==> config.mk <==
export PLATFORM = asap7
export DESIGN_NAME = branch_target_buffer
export DESIGN_NICKNAME = d
export VERILOG_FILES = /design/src/rtl/core_pkg.sv /design/src/rtl/branch_target_buffer_sat_counter.sv /design/src/rtl/branch_target_buffer.sv
export SDC_FILE = /design/constraint.sdc
export NUM_CORES = 1
export LEC_CHECK = 0
export BUFFER_PORTS_ARGS = -buffer_cell BUFx2_ASAP7_75t_R
export CORE_MARGIN = 1
export CORE_UTILIZATION = 45
export CORNER = TC
export DETAILED_ROUTE_END_ITERATION = 8
export GPL_ROUTABILITY_DRIVEN = 1
export PLACE_DENSITY = 0.65
export SYNTH_ARGS = -nofsm -noshare
export SYNTH_HDL_FRONTEND = slang
export SYNTH_HIERARCHICAL = 1
export SYNTH_MINIMUM_KEEP_SIZE = 0
export SYNTH_SLANG_ARGS = --single-unit
==> constraint.sdc <==
# times in ps, capacitances in fF
create_clock -name clk -period 530 [get_ports clk]
set_clock_uncertainty 20 [all_clocks]
set_input_delay 26.5 -clock clk [delete_from_list [all_inputs] [get_ports clk]]
set_output_delay 26.5 -clock clk [all_outputs]
set_load 1 [all_outputs]
==> src/rtl/core_pkg.sv <==
// Shared definitions for the branch target buffer.
// Counter encodings are functions of the counter width, so one package
// serves every CTR_W:
//   ctr_snt      - strongly not taken (all zeros)
//   ctr_wt(w)    - weakly taken (MSB set, all other bits clear)
//   ctr_st(w)    - strongly taken (all ones)
package core_pkg;

  localparam logic [31:0] CTR_SNT = 32'd0;

  function automatic logic [31:0] ctr_wt(input int unsigned w);
    return 32'd1 << (w - 1);
  endfunction

  function automatic logic [31:0] ctr_st(input int unsigned w);
    return (32'd1 << w) - 32'd1;
  endfunction

endpackage

==> src/rtl/branch_target_buffer_sat_counter.sv <==
// Saturating up/down counter with a synchronous load.
// Ports:
//   clk, reset  - clock and synchronous active-high reset (clears to 0)
//   inc, dec    - step up / step down, clamped at all-ones / zero
//   load        - load load_val; takes priority over inc and dec
//   count       - current value
module sat_counter
  import core_pkg::*;
#(
  parameter int CTR_W = 2
) (
  input  logic             clk,
  input  logic             reset,
  input  logic             inc,
  input  logic             dec,
  input  logic             load,
  input  logic [CTR_W-1:0] load_val,
  output logic [CTR_W-1:0] count
);

  localparam logic [CTR_W-1:0] MAX_V = CTR_W'(ctr_st(CTR_W));
  localparam logic [CTR_W-1:0] MIN_V = CTR_W'(CTR_SNT);

  always_ff @(posedge clk) begin
    if (reset) begin
      count <= '0;
    end else if (load) begin
      count <= load_val;
    end else if (inc) begin
      if (count != MAX_V) count <= count + 1'b1;
    end else if (dec) begin
      if (count != MIN_V) count <= count - 1'b1;
    end
  end

endmodule

==> src/rtl/branch_target_buffer.sv <==
// Direct-mapped branch target buffer with per-entry saturating direction
// counters, sitting beside fetch.
// Ports:
//   clk, reset         - clock, synchronous active-high reset
//   lookup_pc          - fetch PC; pred_hit/pred_taken/pred_target are
//                        combinational from stored state
//   upd_en, upd_pc,
//   upd_taken,
//   upd_target         - resolved-branch training from execute
//   upd_mispred        - misprediction flag, counted when upd_en is high
//   flush              - invalidate all entries (wins over a same-cycle update)
//   mispred_count      - saturating misprediction statistic
module branch_target_buffer
  import core_pkg::*;
#(
  parameter int ADDR_W  = 16,
  parameter int ENTRIES = 16,
  parameter int CTR_W   = 2,
  parameter int STAT_W  = 16
) (
  input  logic              clk,
  input  logic              reset,
  input  logic [ADDR_W-1:0] lookup_pc,
  output logic              pred_hit,
  output logic              pred_taken,
  output logic [ADDR_W-1:0] pred_target,
  input  logic              upd_en,
  input  logic [ADDR_W-1:0] upd_pc,
  input  logic              upd_taken,
  input  logic [ADDR_W-1:0] upd_target,
  input  logic              upd_mispred,
  input  logic              flush,
  output logic [STAT_W-1:0] mispred_count
);

  localparam int IDX_W = $clog2(ENTRIES);
  localparam int TAG_W = ADDR_W - IDX_W;
  localparam logic [CTR_W-1:0] CTR_WT = CTR_W'(ctr_wt(CTR_W));

  // Table lives in flops so the lookup can be asynchronous.
  logic [ENTRIES-1:0] valid_q;
  logic [TAG_W-1:0]   tag_q    [ENTRIES];
  logic [ADDR_W-1:0]  target_q [ENTRIES];
  logic [CTR_W-1:0]   ctr_q    [ENTRIES];

  // Lookup path
  logic [IDX_W-1:0] lk_idx;
  logic [TAG_W-1:0] lk_tag;
  assign lk_idx = lookup_pc[IDX_W-1:0];
  assign lk_tag = lookup_pc[ADDR_W-1:IDX_W];

  assign pred_hit    = valid_q[lk_idx] && (tag_q[lk_idx] == lk_tag);
  assign pred_taken  = pred_hit && ctr_q[lk_idx][CTR_W-1];
  assign pred_target = pred_hit ? target_q[lk_idx] : '0;

  // Update path; flush suppresses the whole update, including allocation.
  logic [IDX_W-1:0] up_idx;
  logic [TAG_W-1:0] up_tag;
  logic             up_hit;
  logic             upd_go;
  assign up_idx = upd_pc[IDX_W-1:0];
  assign up_tag = upd_pc[ADDR_W-1:IDX_W];
  assign up_hit = valid_q[up_idx] && (tag_q[up_idx] == up_tag);
  assign upd_go = upd_en && !flush;

  always_ff @(posedge clk) begin
    if (reset) begin
      valid_q <= '0;
      for (int i = 0; i < ENTRIES; i++) begin
        tag_q[i]    <= '0;
        target_q[i] <= '0;
      end
    end else if (flush) begin
      valid_q <= '0;
    end else if (upd_go && upd_taken) begin
      // Taken hit refreshes the target; taken miss overwrites the slot.
      target_q[up_idx] <= upd_target;
      if (!up_hit) begin
        valid_q[up_idx] <= 1'b1;
        tag_q[up_idx]   <= up_tag;
      end
    end
  end

  for (genvar i = 0; i < ENTRIES; i++) begin : g_ctr
    logic sel;
    assign sel = upd_go && (up_idx == IDX_W'(i));
    sat_counter #(.CTR_W(CTR_W)) u_ctr (
      .clk      (clk),
      .reset    (reset),
      .inc      (sel && up_hit && upd_taken),
      .dec      (sel && up_hit && !upd_taken),
      .load     (sel && !up_hit && upd_taken),
      .load_val (CTR_WT),
      .count    (ctr_q[i])
    );
  end

  // Counts even when flush drops the update.
  always_ff @(posedge clk) begin
    if (reset) begin
      mispred_count <= '0;
    end else if (upd_en && upd_mispred && (mispred_count != '1)) begin
      mispred_count <= mispred_count + 1'b1;
    end
  end

endmodule

# After elaboration in Yosys (flattened, before gate mapping)
# Memories as Yosys holds them, arrays and structs flattened.
# Index checks and enable logic that the tools add are counted.
# totals
register_bits,64
mem_bits_rw,448
inputBits,54
out_inout_bits,34
word_cells,489
n_memories,2
# memory_table
memory,depth,width,read_ports,rd_ports_with_merged_regs,write_ports,line_no,rtl
target_q,16,16,1,0,16,branch_target_buffer.sv:43,logic [ADDR_W-1:0] target_q [ENTRIES];
tag_q,16,12,2,0,16,branch_target_buffer.sv:42,logic [TAG_W-1:0] tag_q [ENTRIES];
# op_classes
add_sub_neg,33
magnitude_cmp,4
eq_ne,66
mux,107
bitwise,3
reduce_logical,240
# ops
op,count
$mux 2,82
$logic_and 1x1->1,104
$reduce_and 3->1,32
$reduce_bool 2->1,48
$reduce_bool 3->1,32
$ne 2x2->1 const B,32
$ne 3x3->1 const B,16
$reduce_or 2->1,17
$add 2x1->2 const B,16
$eq 4x4->1 const B,8
$mux 16,2
$sub 2x1->2 const B,16
$eq 12x12->1,2
$add 16x1->16 const B,1
$eq 4x3->1 const B,4
$mux 1,16
$ne 16x16->1 const B,1
$or 16x16->16,1
$reduce_or 16->1,1
$mux 12,1
$reduce_or 12->1,1
$lt 4x5->1 const B,2
$bmux 1 s4,2
$bmux 2 s4,1
other kinds (11),15

# Depth between registers and ports, before layout
# Gate-level depths: netlist of the first run.
# logic_depth
ltp_word,10
ltp_mapped,18
ltp_nobuf,13

# Cells and area by module
# The synthesis of the first run kept the hierarchy.
# by_module_without_submodules
module,instances,cells_each,area_per_inst_um2,seq_area_each_um2
branch_target_buffer,1,3288,405.411,139.968
sat_counter,16,17,1.837,0.583

# Worst setup path after synthesis of the first run
# OpenSTA, ideal clock, no wires.
# synth_timing
path_kind,input -> register
startpoint,input port upd_pc[0]
endpoint,register g_ctr[8].u_ctr.count[0]
setup_time_ps,6.8
arrival_time_ps,504.3
path_slack_ps,-1.0
cell_stages,18
n_path_buf,5
cell_sequence,BUFx6f -> BUFx12f -> BUFx6f -> NAND2x1 -> OA211x2 -> OR3x1 -> NAND3x1 -> AND5x1 -> AND5x1 -> AND3x2 -> BUFx6f -> AND4x2 -> BUFx6f -> AND2x4 -> NOR2x1 -> AO221x1 -> AO21x1 -> OA211x2
# synth_via
elab_chain_len,7
# synth_rtl
item,line_no,rtl
from (decl),branch_target_buffer.sv:28,"input logic [ADDR_W-1:0] upd_pc,"
$mem_v2 16x12 or $bmux 1 s4 (tied branches),--,
$eq 12x12->1 or $mux 1 (tied branches),branch_target_buffer.sv:63,assign up_hit = valid_q[up_idx] && (tag_q[up_idx] == up_tag);
$logic_and 1x1->1,branch_target_buffer.sv:63,
$logic_and 1x1->1 or $logic_not 1->1 (tied branches),"branch_target_buffer.sv:91, branch_target_buffer.sv:92, branch_target_buffer.sv:93",
$logic_and 1x1->1 (on tied branches),"branch_target_buffer.sv:91, branch_target_buffer.sv:92, branch_target_buffer.sv:93",
"$ne 2x2->1 (no line), or another cell as far along",--,
$reduce_and 3->1 (no line) or $reduce_or 2->1 (tied branches),--,
to (signal assigned),branch_target_buffer_sat_counter.sv:28,count <= load_val;
to (signal assigned),branch_target_buffer_sat_counter.sv:30,if (count != MAX_V) count <= count + 1'b1;
to (signal assigned),branch_target_buffer_sat_counter.sv:32,if (count != MIN_V) count <= count - 1'b1;
to (decl),branch_target_buffer_sat_counter.sv:18,output logic [CTR_W-1:0] count
# Several ways; a longest one is shown, not always the timed one. The select of a mux whose other input is x is not followed.
# A chain may end at the register's enable or synchronous reset.

==> impl_metrics.json, run 1 <==
{
  "status": "complete, but fails checks",
  "violations": "slew limit, setup timing",
  "place_congestion": 0.583,
  "cp-start-kind": "flop",
  "final_common_cell": "DFFHQNx1",
  "synth_fa_ha_area_frac": 0,
  "synthArstFlopShare": 0,
  "min_path_cells": 6,
  "die-area_mm2": 0.00109,
  "critPathMaxFanout": 18,
  "worst_path_largest_cell_delay_ps": 59,
  "relSlewSlack": -0.0751,
  "grt_overflow": 0,
  "final-seq-area_um2": 149,
  "clock.fmax_mhz": 1810,
  "first_iter_violations": 780,
  "rsz0062_at_grt": "yes",
  "leakage_nw": 452,
  "setup_tns_ps": -304,
  "internal_power_mw": 1.75,
  "fin_ws_ps": -23.0,
  "synth-warning-count": 48,
  "peakVddDrop_mv": 3.26,
  "wl_m2_um": 4240,
  "via_per_inst": 8.49,
  "reg2reg_from": "tag_q[1][10]",
  "synthXorXnorAreaFrac": 0.00553,
  "crit_start": "tag_q[5][6]",
  "wl_m3_um": 6000,
  "vias": 33731,
  "seqPwrFrac": 0.490,
  "p_per_area_mw_per_mm2": 5080,
  "switchingPower_mw": 0.615,
  "fillers": 4981,
  "end_kind": "primary output",
  "pwr-share-clk": 0.377,
  "ant_nets": 0,
  "ios": 88,
  "grt_usage": 0.122,
  "ys_seq_elements": 512,
  "fin_nets": 3723,
  "root_buffer": "BUFx8",
  "grt_pass1_wl_um": 17000,
  "yosys.area_share.simple": 0.214,
  "combPwrFrac": 0.133,
  "clk_pin_slew_ps": 19,
  "cts_tree": "built",
  "cts_num_sinks": 512,
  "rows": 114,
  "routed_wl_um": 11600,
  "port_buffers": 87,
  "dp_hpwl_um": 7270,
  "hold_start": "upd_pc[8]",
  "worstMarginPinSlew_ps": 344,
  "drv_slew": 31,
  "grt_pass1_vias": 28919,
  "setup_viol": 17,
  "ys.flop_type": "DFFHQNx1",
  "clk_latency_ps": 108,
  "arrival_ps": 507,
  "swShare": 0.260,
  "cp_cell_sequence": "NAND2x1, OA211x2, OR3x1, OA211x2, AO21x2, XNOR2x2, AND3x1, AND4x1, BUFx10, OA21x2, BUFx3",
  "synth.distinct_cells": 41,
  "drc": 0,
  "routedWlPerCell_um": 2.91,
  "hp-class": "primary input to flop",
  "synth_compound_area_frac": 0.332,
  "syn_area_per_cell_um2": 0.122,
  "finalCriticalPeriod_ps": 553,
  "clock_path_buffers": 3,
  "final_layout_size_suffix_gt1_frac": 0.362,
  "netlist_instances": 3560,
  "m4_length_um": 1130,
  "grt_max_degree": 137,
  "drtPass1Iterations": 4,
  "antenna_cells": 0,
  "ff2ff_path_depth": 16,
  "drv_cap": 0,
  "layout_common_cells": "DFFHQNx1, NAND2x1, INVx1",
  "multi_input_area_um2": 241,
  "synth_comb_area_leader": "compound AO/OA/AOI/OAI gates",
  "die-height_um": 33.1,
  "place_ws_ps": -10.2,
  "finalHoldViolCount": 0,
  "netlist_area_um2": 435,
  "critPathRequiredTime_ps": 484,
  "die_x_um": 33.1,
  "area_delta_synth_final_pct": 6.91,
  "numCtsBuffers": 29,
  "yosysSeqAreaShare": 0.343,
  "start_util": 0.455,
  "cpMostUsedCell": "OA211x2",
  "critPathKind": "flop to primary output",
  "cts_max_level": 1,
  "core_area_um2": 956,
  "finalCritPeriodShare": 1.04,
  "cp_slowest_cell": "DFFHQNx1"
}
cells in the mapped netlist, types with 2 or more instances:
cell type,n,area (µm²)
AO33x2,4,0.583
AOI22x1,2,0.292
OR5x1,14,1.63
BUFx6f,14,2.04
INVx2,17,0.991
INVx3,16,1.17
AND4x1,13,1.33
NOR3x1,3,0.481
BUFx4f,5,0.583
AOI21x1,20,2.33
INVx1,357,15.6
DFFHQNx1,512,149
AO22x1,50,6.56
OAI21x1,180,21.0
OR4x1,24,2.45
AO32x1,113,13.2
AO221x1,16,2.33
AND5x1,7,0.816
OR2x2,22,1.92
AND3x1,109,9.54
AND2x2,25,2.19
NAND2x1,400,35.0
AO22x2,130,19.0
OA211x2,334,39.0
NAND3x1,4,0.642
NOR2x2,10,1.46
NOR2x1,250,21.9
XNOR2x2,15,2.41
BUFx12f,3,0.787
OA21x2,289,29.5
OR3x1,139,12.2
OA33x2,2,0.292
AND2x4,10,1.46
BUFx3,21,1.84
AO21x1,119,10.4
BUFx2,306,22.3
through the flow:
stage                     std cells   util  cell area, µm²  power (mW)  hold slack, ps
after global placement         3774  0.461             440        1.49            33.6
after global routing           3975  0.486             465        2.41            3.11
after CTS                      3974  0.486             464        2.36           0.465
after floorplan                3590      -             436        1.44            3.80
after detailed placement       3774  0.461             440        1.49            34.1
final                          3975  0.486             465        2.36            6.73
power by group through the flow:
stage	Sequential [mW]	Clock, mW	Combinational (mW)
2_1_floorplan	1.20	0	0.239
3_3_place_gp	1.20	0	0.292
3_5_place_dp	1.20	0	0.292
4_1_cts	1.16	0.893	0.310
5_1_grt	1.16	0.924	0.325
6_report	1.16	0.891	0.314
layout make-up:
class	count	area share
Multi-Input combinational cell	2307	0.518
Sequential cell	512	0.321
Timing Repair Buffer	397	0.0747
Inverter	390	0.0384
Clock buffer	48	0.0252
Tap cell	286	0.0179
Tie cell	32	0.00301
Clock inverter	3	0.00198
worst paths after layout:
check	to	slack (ps)
max	pred_target[6]	-23
min	tag_q[10][4]	7
max reg2reg	g_ctr[10].u_ctr/count[0]	5
min reg2reg	valid_q[15]	34
sequential cells by signal (all words and copies together) (netlist names):
name,count
g_ctr.u_ctr/count,32
target_q,256
mispred_count,16
tag_q,192
valid_q,16
worst max-delay path: cells and delay by family, from the launching register on:
| family | cells | cell delay, ps |
|---|---|---|
| XOR/XNOR | 1 | 31 |
| buffers and inverters | 2 | 49 |
| AO/OA/AOI/OAI | 4 | 141 |
| flip-flops | 1 | 59 |
| AND/OR/NAND/NOR | 4 | 106 |
cells by family after synthesis:
kind of cell	count (synthesis)
xor+xnor	15
flops	512
other cells	2
compound gates	1260
simple gates	1032
buf+inv	739
layer usage:
layer,part of all wire,vias to the layer above,GRT usage
M3,0.52,2078,0.268
M1,-,12591,-
M5,0.019,0,0.0163
M7,0,-,0
M4,0.097,160,0.0215
M6,0,0,0
M2,0.37,18902,0.281
what timing repair did:
action                     in CTS  in global routing
setup endpoints to repair      18                 39
hold endpoints to repair      479                  0
pin swaps                       0                  5
gates resized for setup        17                 15
setup buffers                   3                  1
hold buffers                  146                  0
Power figures use the tool's default switching activity.
==> run 2, diff against run 1 <==
--- a/config.mk
+++ b/config.mk
@@ -7,11 +7,10 @@
 export LEC_CHECK = 0
 export BUFFER_PORTS_ARGS = -buffer_cell BUFx2_ASAP7_75t_R
 export CORE_MARGIN = 1
-export CORE_UTILIZATION = 45
+export CORE_UTILIZATION = 35
 export CORNER = TC
 export DETAILED_ROUTE_END_ITERATION = 8
 export GPL_ROUTABILITY_DRIVEN = 1
-export PLACE_DENSITY = 0.65
 export SYNTH_ARGS = -nofsm -noshare
 export SYNTH_HDL_FRONTEND = slang
 export SYNTH_HIERARCHICAL = 1
==> run 2 against run 1 <==
Effect of this change:
- the run still ends with slew limit, setup timing unresolved
- register-to-register slack improved by 2 ps
- maximum frequency increased by 0.73%
- cell count increased by 1.4%
- count of clock-buffer cells in the layout decreased by 4
- die area increased by 27%
- combinational power about the same
- largest power group unchanged
- utilization decreased by 11 points
- worst setup slack improved by 4.0 ps
==> impl_metrics.json, run 2 (synthesis gave the netlist of run 1 again) <==
{
  "grt_max_degree": 123,
  "regMostFlops": "target_q",
  "setup_tns_ps": -224,
  "top_regs": "target_q (256), tag_q (192), g_ctr.u_ctr/count (32)",
  "design_area_um2": 469,
  "leakage_nw": 458,
  "status": "complete, but fails checks",
  "critPathMaxFanout": 18,
  "ant_nets": 0,
  "reg2reg_from": "tag_q[11][7]",
  "grt_usage": 0.0995,
  "rows": 130,
  "final_common_cell": "DFFHQNx1",
  "final_cells": 4032,
  "via_per_inst": 8.47,
  "r2r-end": "g_ctr[11].u_ctr/count[0]",
  "critPathRequiredTime_ps": 484,
  "finalHoldViolCount": 0,
  "power_mw": 2.38,
  "numCtsBuffers": 30,
  "routedWlPerCell_um": 2.98,
  "vias": 34134,
  "dp_hpwl_um": 7490,
  "drv_cap": 0,
  "core_area_mm2": 0.00124,
  "ios": 88,
  "finalCritPeriodShare": 1.04,
  "routed_wl_um": 12000,
  "cts_num_sinks": 512,
  "hp-class": "primary input to flop",
  "crit_end": "pred_target[1]",
  "arrival_ps": 503,
  "ff2ff_path_depth": 15,
  "port_buffers": 87,
  "grt_overflow": 0,
  "drtPass1Iterations": 4,
  "worstMarginPinSlew_ps": 339,
  "largest_reg_flops": 256,
  "crit_start": "tag_q[9][10]",
  "critPathKind": "flop to primary output",
  "p_per_area_mw_per_mm2": 5080,
  "clk_pin_slew_ps": 20,
  "cp-start-kind": "flop",
  "final_layout_size_suffix_gt1_frac": 0.364,
  "relSlewSlack": -0.0589,
  "first_iter_violations": 824,
  "worstSetupPathDepth": 12,
  "clock_path_buffers": 3,
  "dp_cells": 3815,
  "clk_latency_ps": 110,
  "cpMostUsedCell": "BUFx3",
  "detailed_place.area_um2": 442,
  "finalCriticalPeriod_ps": 549,
  "worst_hold_slack_ps": 4.26,
  "die-height_um": 37.2,
  "antenna_cells": 0,
  "drv_slew": 25,
  "start_util": 0.352,
  "fin_nets": 3738,
  "place_congestion": 0.585,
  "cp_cell_sequence": "BUFx3, NAND2x1, OA211x2, OR3x1, AND3x1, OR2x2, XNOR2x2, AND5x1, AND4x1, BUFx10, OA21x2, BUFx3",
  "die_x_um": 37.2,
  "die-area_mm2": 0.00139,
  "place_ws_ps": -8.26,
  "root_buffer": "BUFx8",
  "area_delta_synth_final_pct": 7.93,
  "cpLargestDelayFamily": "simple AND/OR/NAND/NOR gates",
  "worst_path_largest_cell_delay_ps": 56,
  "clock.fmax_mhz": 1820,
  "rsz0062_at_grt": "yes",
  "fin_util": 0.380,
  "fin_ws_ps": -19.0,
  "grt_pass1_wl_um": 17300,
  "violations": "slew limit, setup timing",
  "end_kind": "primary output",
  "path_buf_inv": 3,
  "layout_common_cells": "DFFHQNx1, NAND2x1, INVx1",
  "drc": 0,
  "cp_slowest_cell": "DFFHQNx1",
  "cts_tree": "built",
  "setup_viol": 17,
  "peakVddDrop_mv": 2.79,
  "rrSetupSlack_ps": 6,
  "grt_pass1_vias": 28889,
  "cts_max_level": 1
}
## run 2: changes by cell type in the layout (fill, tap and decap cells not counted), moves of 2 or more
| cell | previous run | this run |
|---|---|---|
| BUFx3 | 135 | 147 |
| BUFx2 | 217 | 210 |
| AND3x1 | 103 | 108 |
| AND3x2 | 4 | 0 |
| CKINVDCx5p33 | 0 | 3 |
| INVx6 | 0 | 3 |
| BUFx24 | 1 | 3 |
| INVx5 | 0 | 2 |
## run 2: how the worst min path moves through the flow
stage,from,to,slack (ps),cells past startpoint
after floorplan,reset,g_ctr[13].u_ctr/count[1],4,1
after global placement,valid_q[0],valid_q[0],34,1
after detailed placement,valid_q[0],valid_q[0],34,1
after CTS,upd_target[0],target_q[0][0],0.5,5
after global routing,upd_pc[12],tag_q[12][8],5,5
final,reset,g_ctr[9].u_ctr/count[1],4,5
## run 2: where the power goes
group / total (mW) / switching (mW) / internal, mW
Sequential: 1.16 / 0.00520 / 1.15
Clock: 0.908 / 0.446 / 0.462
Combinational: 0.316 / 0.182 / 0.133
## run 2: cell type report
class	instances	area [µm²]
sequential	512	149
tie	32	1.40
fill	5907	767
multi-input combinational	2307	241
tap	326	9.51
inverter	390	17.9
timing repair buffer	411	37.2
clock buffer	44	11.4
clock inverter	10	1.97
## run 2: routing by layer
metal | wire length, µm | part of all wire | global-route usage | vias to the layer above
M1 | - | - | - | 12623
M2 | 4720 | 0.39 | 0.239 | 19389
M3 | 6040 | 0.50 | 0.212 | 1964
M4 | 1030 | 0.085 | 0.0151 | 158
M5 | 231 | 0.019 | 0.0133 | 0
M6 | 0 | 0 | 0 | 0
M7 | 0 | 0 | 0 | -
## run 2: worst register-to-register path, delay by kind of cell (launching register included)
kind | cells | stage delay, ps
AOI/OAI and AO/OA | 4 | 122
buffers and inverters | 2 | 54
DFF | 1 | 59
and+or+nand+nor | 9 | 254
## run 2: repair_timing
| action | CTS | global route |
|---|---|---|
| resized for setup | 22 | 8 |
| hold buffers | 141 | 1 |
| endpoints found under the setup margin | 18 | 37 |
| setup buffers | 17 | 5 |
| pin swaps | 0 | 13 |
| cloned | 0 | 0 |
| hold endpoints to repair | 474 | 4 |
==> run 3, diff against run 2 <==
--- a/config.mk
+++ b/config.mk
@@ -9,6 +9,7 @@
 export CORE_MARGIN = 1
 export CORE_UTILIZATION = 35
 export CORNER = TC
+export CTS_BUF_LIST = BUFx16f_ASAP7_75t_R
 export DETAILED_ROUTE_END_ITERATION = 8
 export GPL_ROUTABILITY_DRIVEN = 1
 export SYNTH_ARGS = -nofsm -noshare
==> run 3 against run 2 <==
Effect of this change:
- the flow finishes with violations (setup timing)
- cell count decreased by 1.1%
- die area unchanged
- global-route usage fell by 0.062 points
- worst setup slack better by 18 ps
- sequential power barely moved
- non-clock buffer count down 45
- worst hold slack better by 5.0 ps
- clock power fell by 4.1%
- count of clock-buffer cells in the layout fell by 13
- cell area fell by 0.89%
- maximum frequency increased by 3.3%
- first-iteration DRC count up 4.4%
==> impl_metrics.json, run 3 (synthesis gave the netlist of run 1 again) <==
{
  "critPathKind": "primary input to primary output",
  "place_ws_ps": -8.26,
  "cts_num_sinks": 512,
  "switchingPower_mw": 0.636,
  "clock.fmax_mhz": 1880,
  "port_buffers": 87,
  "fin_nets": 3693,
  "core_area_mm2": 0.00124,
  "start_util": 0.352,
  "relSlewSlack": 0.0256,
  "die-height_um": 37.2,
  "root_buffer": "BUFx16f",
  "pwr-share-clk": 0.372,
  "grt_max_degree": 123,
  "wl_m2_um": 4710,
  "status": "complete, but fails checks",
  "seqPwrFrac": 0.495,
  "use_m4": 0.0153,
  "crit_end": "pred_target[1]",
  "final_common_cell": "DFFHQNx1",
  "place_congestion": 0.585,
  "drtPass1Iterations": 5,
  "rrSetupSlack_ps": 7,
  "critPathMaxFanout": 37,
  "power_mw": 2.34,
  "ff2ff_path_depth": 15,
  "reg2reg_from": "tag_q[1][7]",
  "top_regs": "target_q (256), tag_q (192), g_ctr.u_ctr/count (32)",
  "grt_usage": 0.0988,
  "clk_latency_ps": 89,
  "numCtsBuffers": 30,
  "regMostFlops": "target_q",
  "finalCritPeriodShare": 1.00,
  "clk_pin_slew_ps": 19,
  "largest_reg_flops": 256,
  "gr-usage-m3": 0.210,
  "worstMarginPinSlew_ps": 312,
  "grt_overflow": 0,
  "cts_tree": "built",
  "final_layout_size_suffix_gt1_frac": 0.356,
  "peakVddDrop_mv": 3.28,
  "grt_pass1_vias": 28570,
  "wl_m3_um": 5960,
  "antenna_cells": 0,
  "layout_common_cells": "DFFHQNx1, NAND2x1, INVx1",
  "p_per_area_mw_per_mm2": 5040,
  "setup_viol": 2,
  "drc": 0,
  "ios": 88,
  "fin_ws_ps": -1.24,
  "clock_path_buffers": 3,
  "cts_max_level": 1,
  "m2_usage": 0.239,
  "crit_start": "lookup_pc[0]",
  "cp-start-kind": "primary input",
  "rows": 130,
  "m4_length_um": 1040,
  "finalCriticalPeriod_ps": 531,
  "violations": "setup timing",
  "drv_slew": 0,
  "area_delta_synth_final_pct": 6.97,
  "swShare": 0.272,
  "die-area_mm2": 0.00139,
  "hp-class": "primary input to flop",
  "ant_nets": 0,
  "rsz0062_at_grt": "yes",
  "arrival_ps": 485,
  "r2r-end": "g_ctr[2].u_ctr/count[0]",
  "routed_wl_um": 11900,
  "via_per_inst": 8.51,
  "final_cells": 3987,
  "end_kind": "primary output",
  "fillers": 5862,
  "die_x_um": 37.2,
  "routedWlPerCell_um": 2.99,
  "grt-busiest-layer": "M2",
  "vias": 33913,
  "dp_cells": 3815,
  "internal_power_mw": 1.71,
  "combPwrFrac": 0.133,
  "grt_pass1_wl_um": 17200,
  "first_iter_violations": 860,
  "leakage_nw": 453,
  "dp_hpwl_um": 7490,
  "drv_cap": 0,
  "critPathRequiredTime_ps": 484,
  "finalHoldViolCount": 0
}
==> run 3: cell types whose count changed in the layout (fill, tap and decap cells not counted) <==
cell / previous run / this run
BUFx10: 9 / 5
BUFx8: 5 / 2
INVx2: 19 / 30
INVx1: 353 / 355
BUFx3: 147 / 144
BUFx2: 210 / 166
AND3x2: 0 / 1
BUFx24: 3 / 2
AND3x4: 2 / 1
BUFx4f: 7 / 0
BUFx16f: 27 / 31
==> run 3: stage by stage <==
step	area (µm²)	TNS, ps	util	hold WS [ps]
6_report	465	-1.93	0.376	9.24
5_1_grt	465	-146	0.376	4.15
4_1_cts	464	-24.0	0.375	1.94
3_5_place_dp	442	-70.8	0.358	34.1
3_3_place_gp	442	-83.3	0.358	33.8
2_1_floorplan	436	0	-	3.80
==> run 3: timing repair <==
item | 4_1_cts | 5_1_grt
hold buffers | 100 | 0
endpoints found under the setup margin | 17 | 34
setup buffers | 13 | 4
hold endpoints to repair | 463 | 0
resized for setup | 21 | 8
pin swaps | 0 | 4
==> run 3: routing by layer <==
metal,share of wire,vias to the layer above
M2,0.39,19247
M5,0.019,0
M4,0.087,166
M7,0,-
M3,0.50,1967
M1,-,12533
M6,0,0
==> run 3: how the worst min path moves through the flow <==
stage | start | to | slack (ps) | depth (start not counted)
global route | upd_target[0] | target_q[3][0] | 4 | 4
finish | upd_pc[12] | tag_q[7][8] | 9 | 4
CTS | upd_target[0] | target_q[9][0] | 2 | 4
floorplan | reset | g_ctr[13].u_ctr/count[1] | 4 | 1
global placement | valid_q[0] | valid_q[0] | 34 | 1
detailed placement | valid_q[0] | valid_q[0] | 34 | 1
==> run 3: final cells by class <==
type                    instances  area (µm²)  area share
clock buffers                  31        9.94      0.0214
clock inverters                23        2.70     0.00580
inverters                     390        17.9      0.0384
multi-input cells            2307         241       0.517
flip-flops and latches        512         149       0.321
well taps                     326        9.51      0.0204
tie cells                      32        1.40     0.00301
repair buffers                366        33.8      0.0728
==> run 3: power by group through the flow <==
stage                     logic, mW  clock network (mW)  registers (mW)
final                         0.311               0.871            1.16
after global routing          0.323               0.908            1.16
after CTS                     0.307               0.875            1.16
after detailed placement      0.294                   0            1.20
after global placement        0.294                   0            1.20
after floorplan               0.239                   0            1.20
==> run 3: critical path: stages <==
cell	delay [ps]
BUFx8	33
INVx1	61
OA211x2	63
OR3x1	29
AND3x1	22
OR2x2	28
XNOR2x2	29
AND5x1	40
AND4x1	35
BUFx10	27
OA21x2	36
BUFx3	23
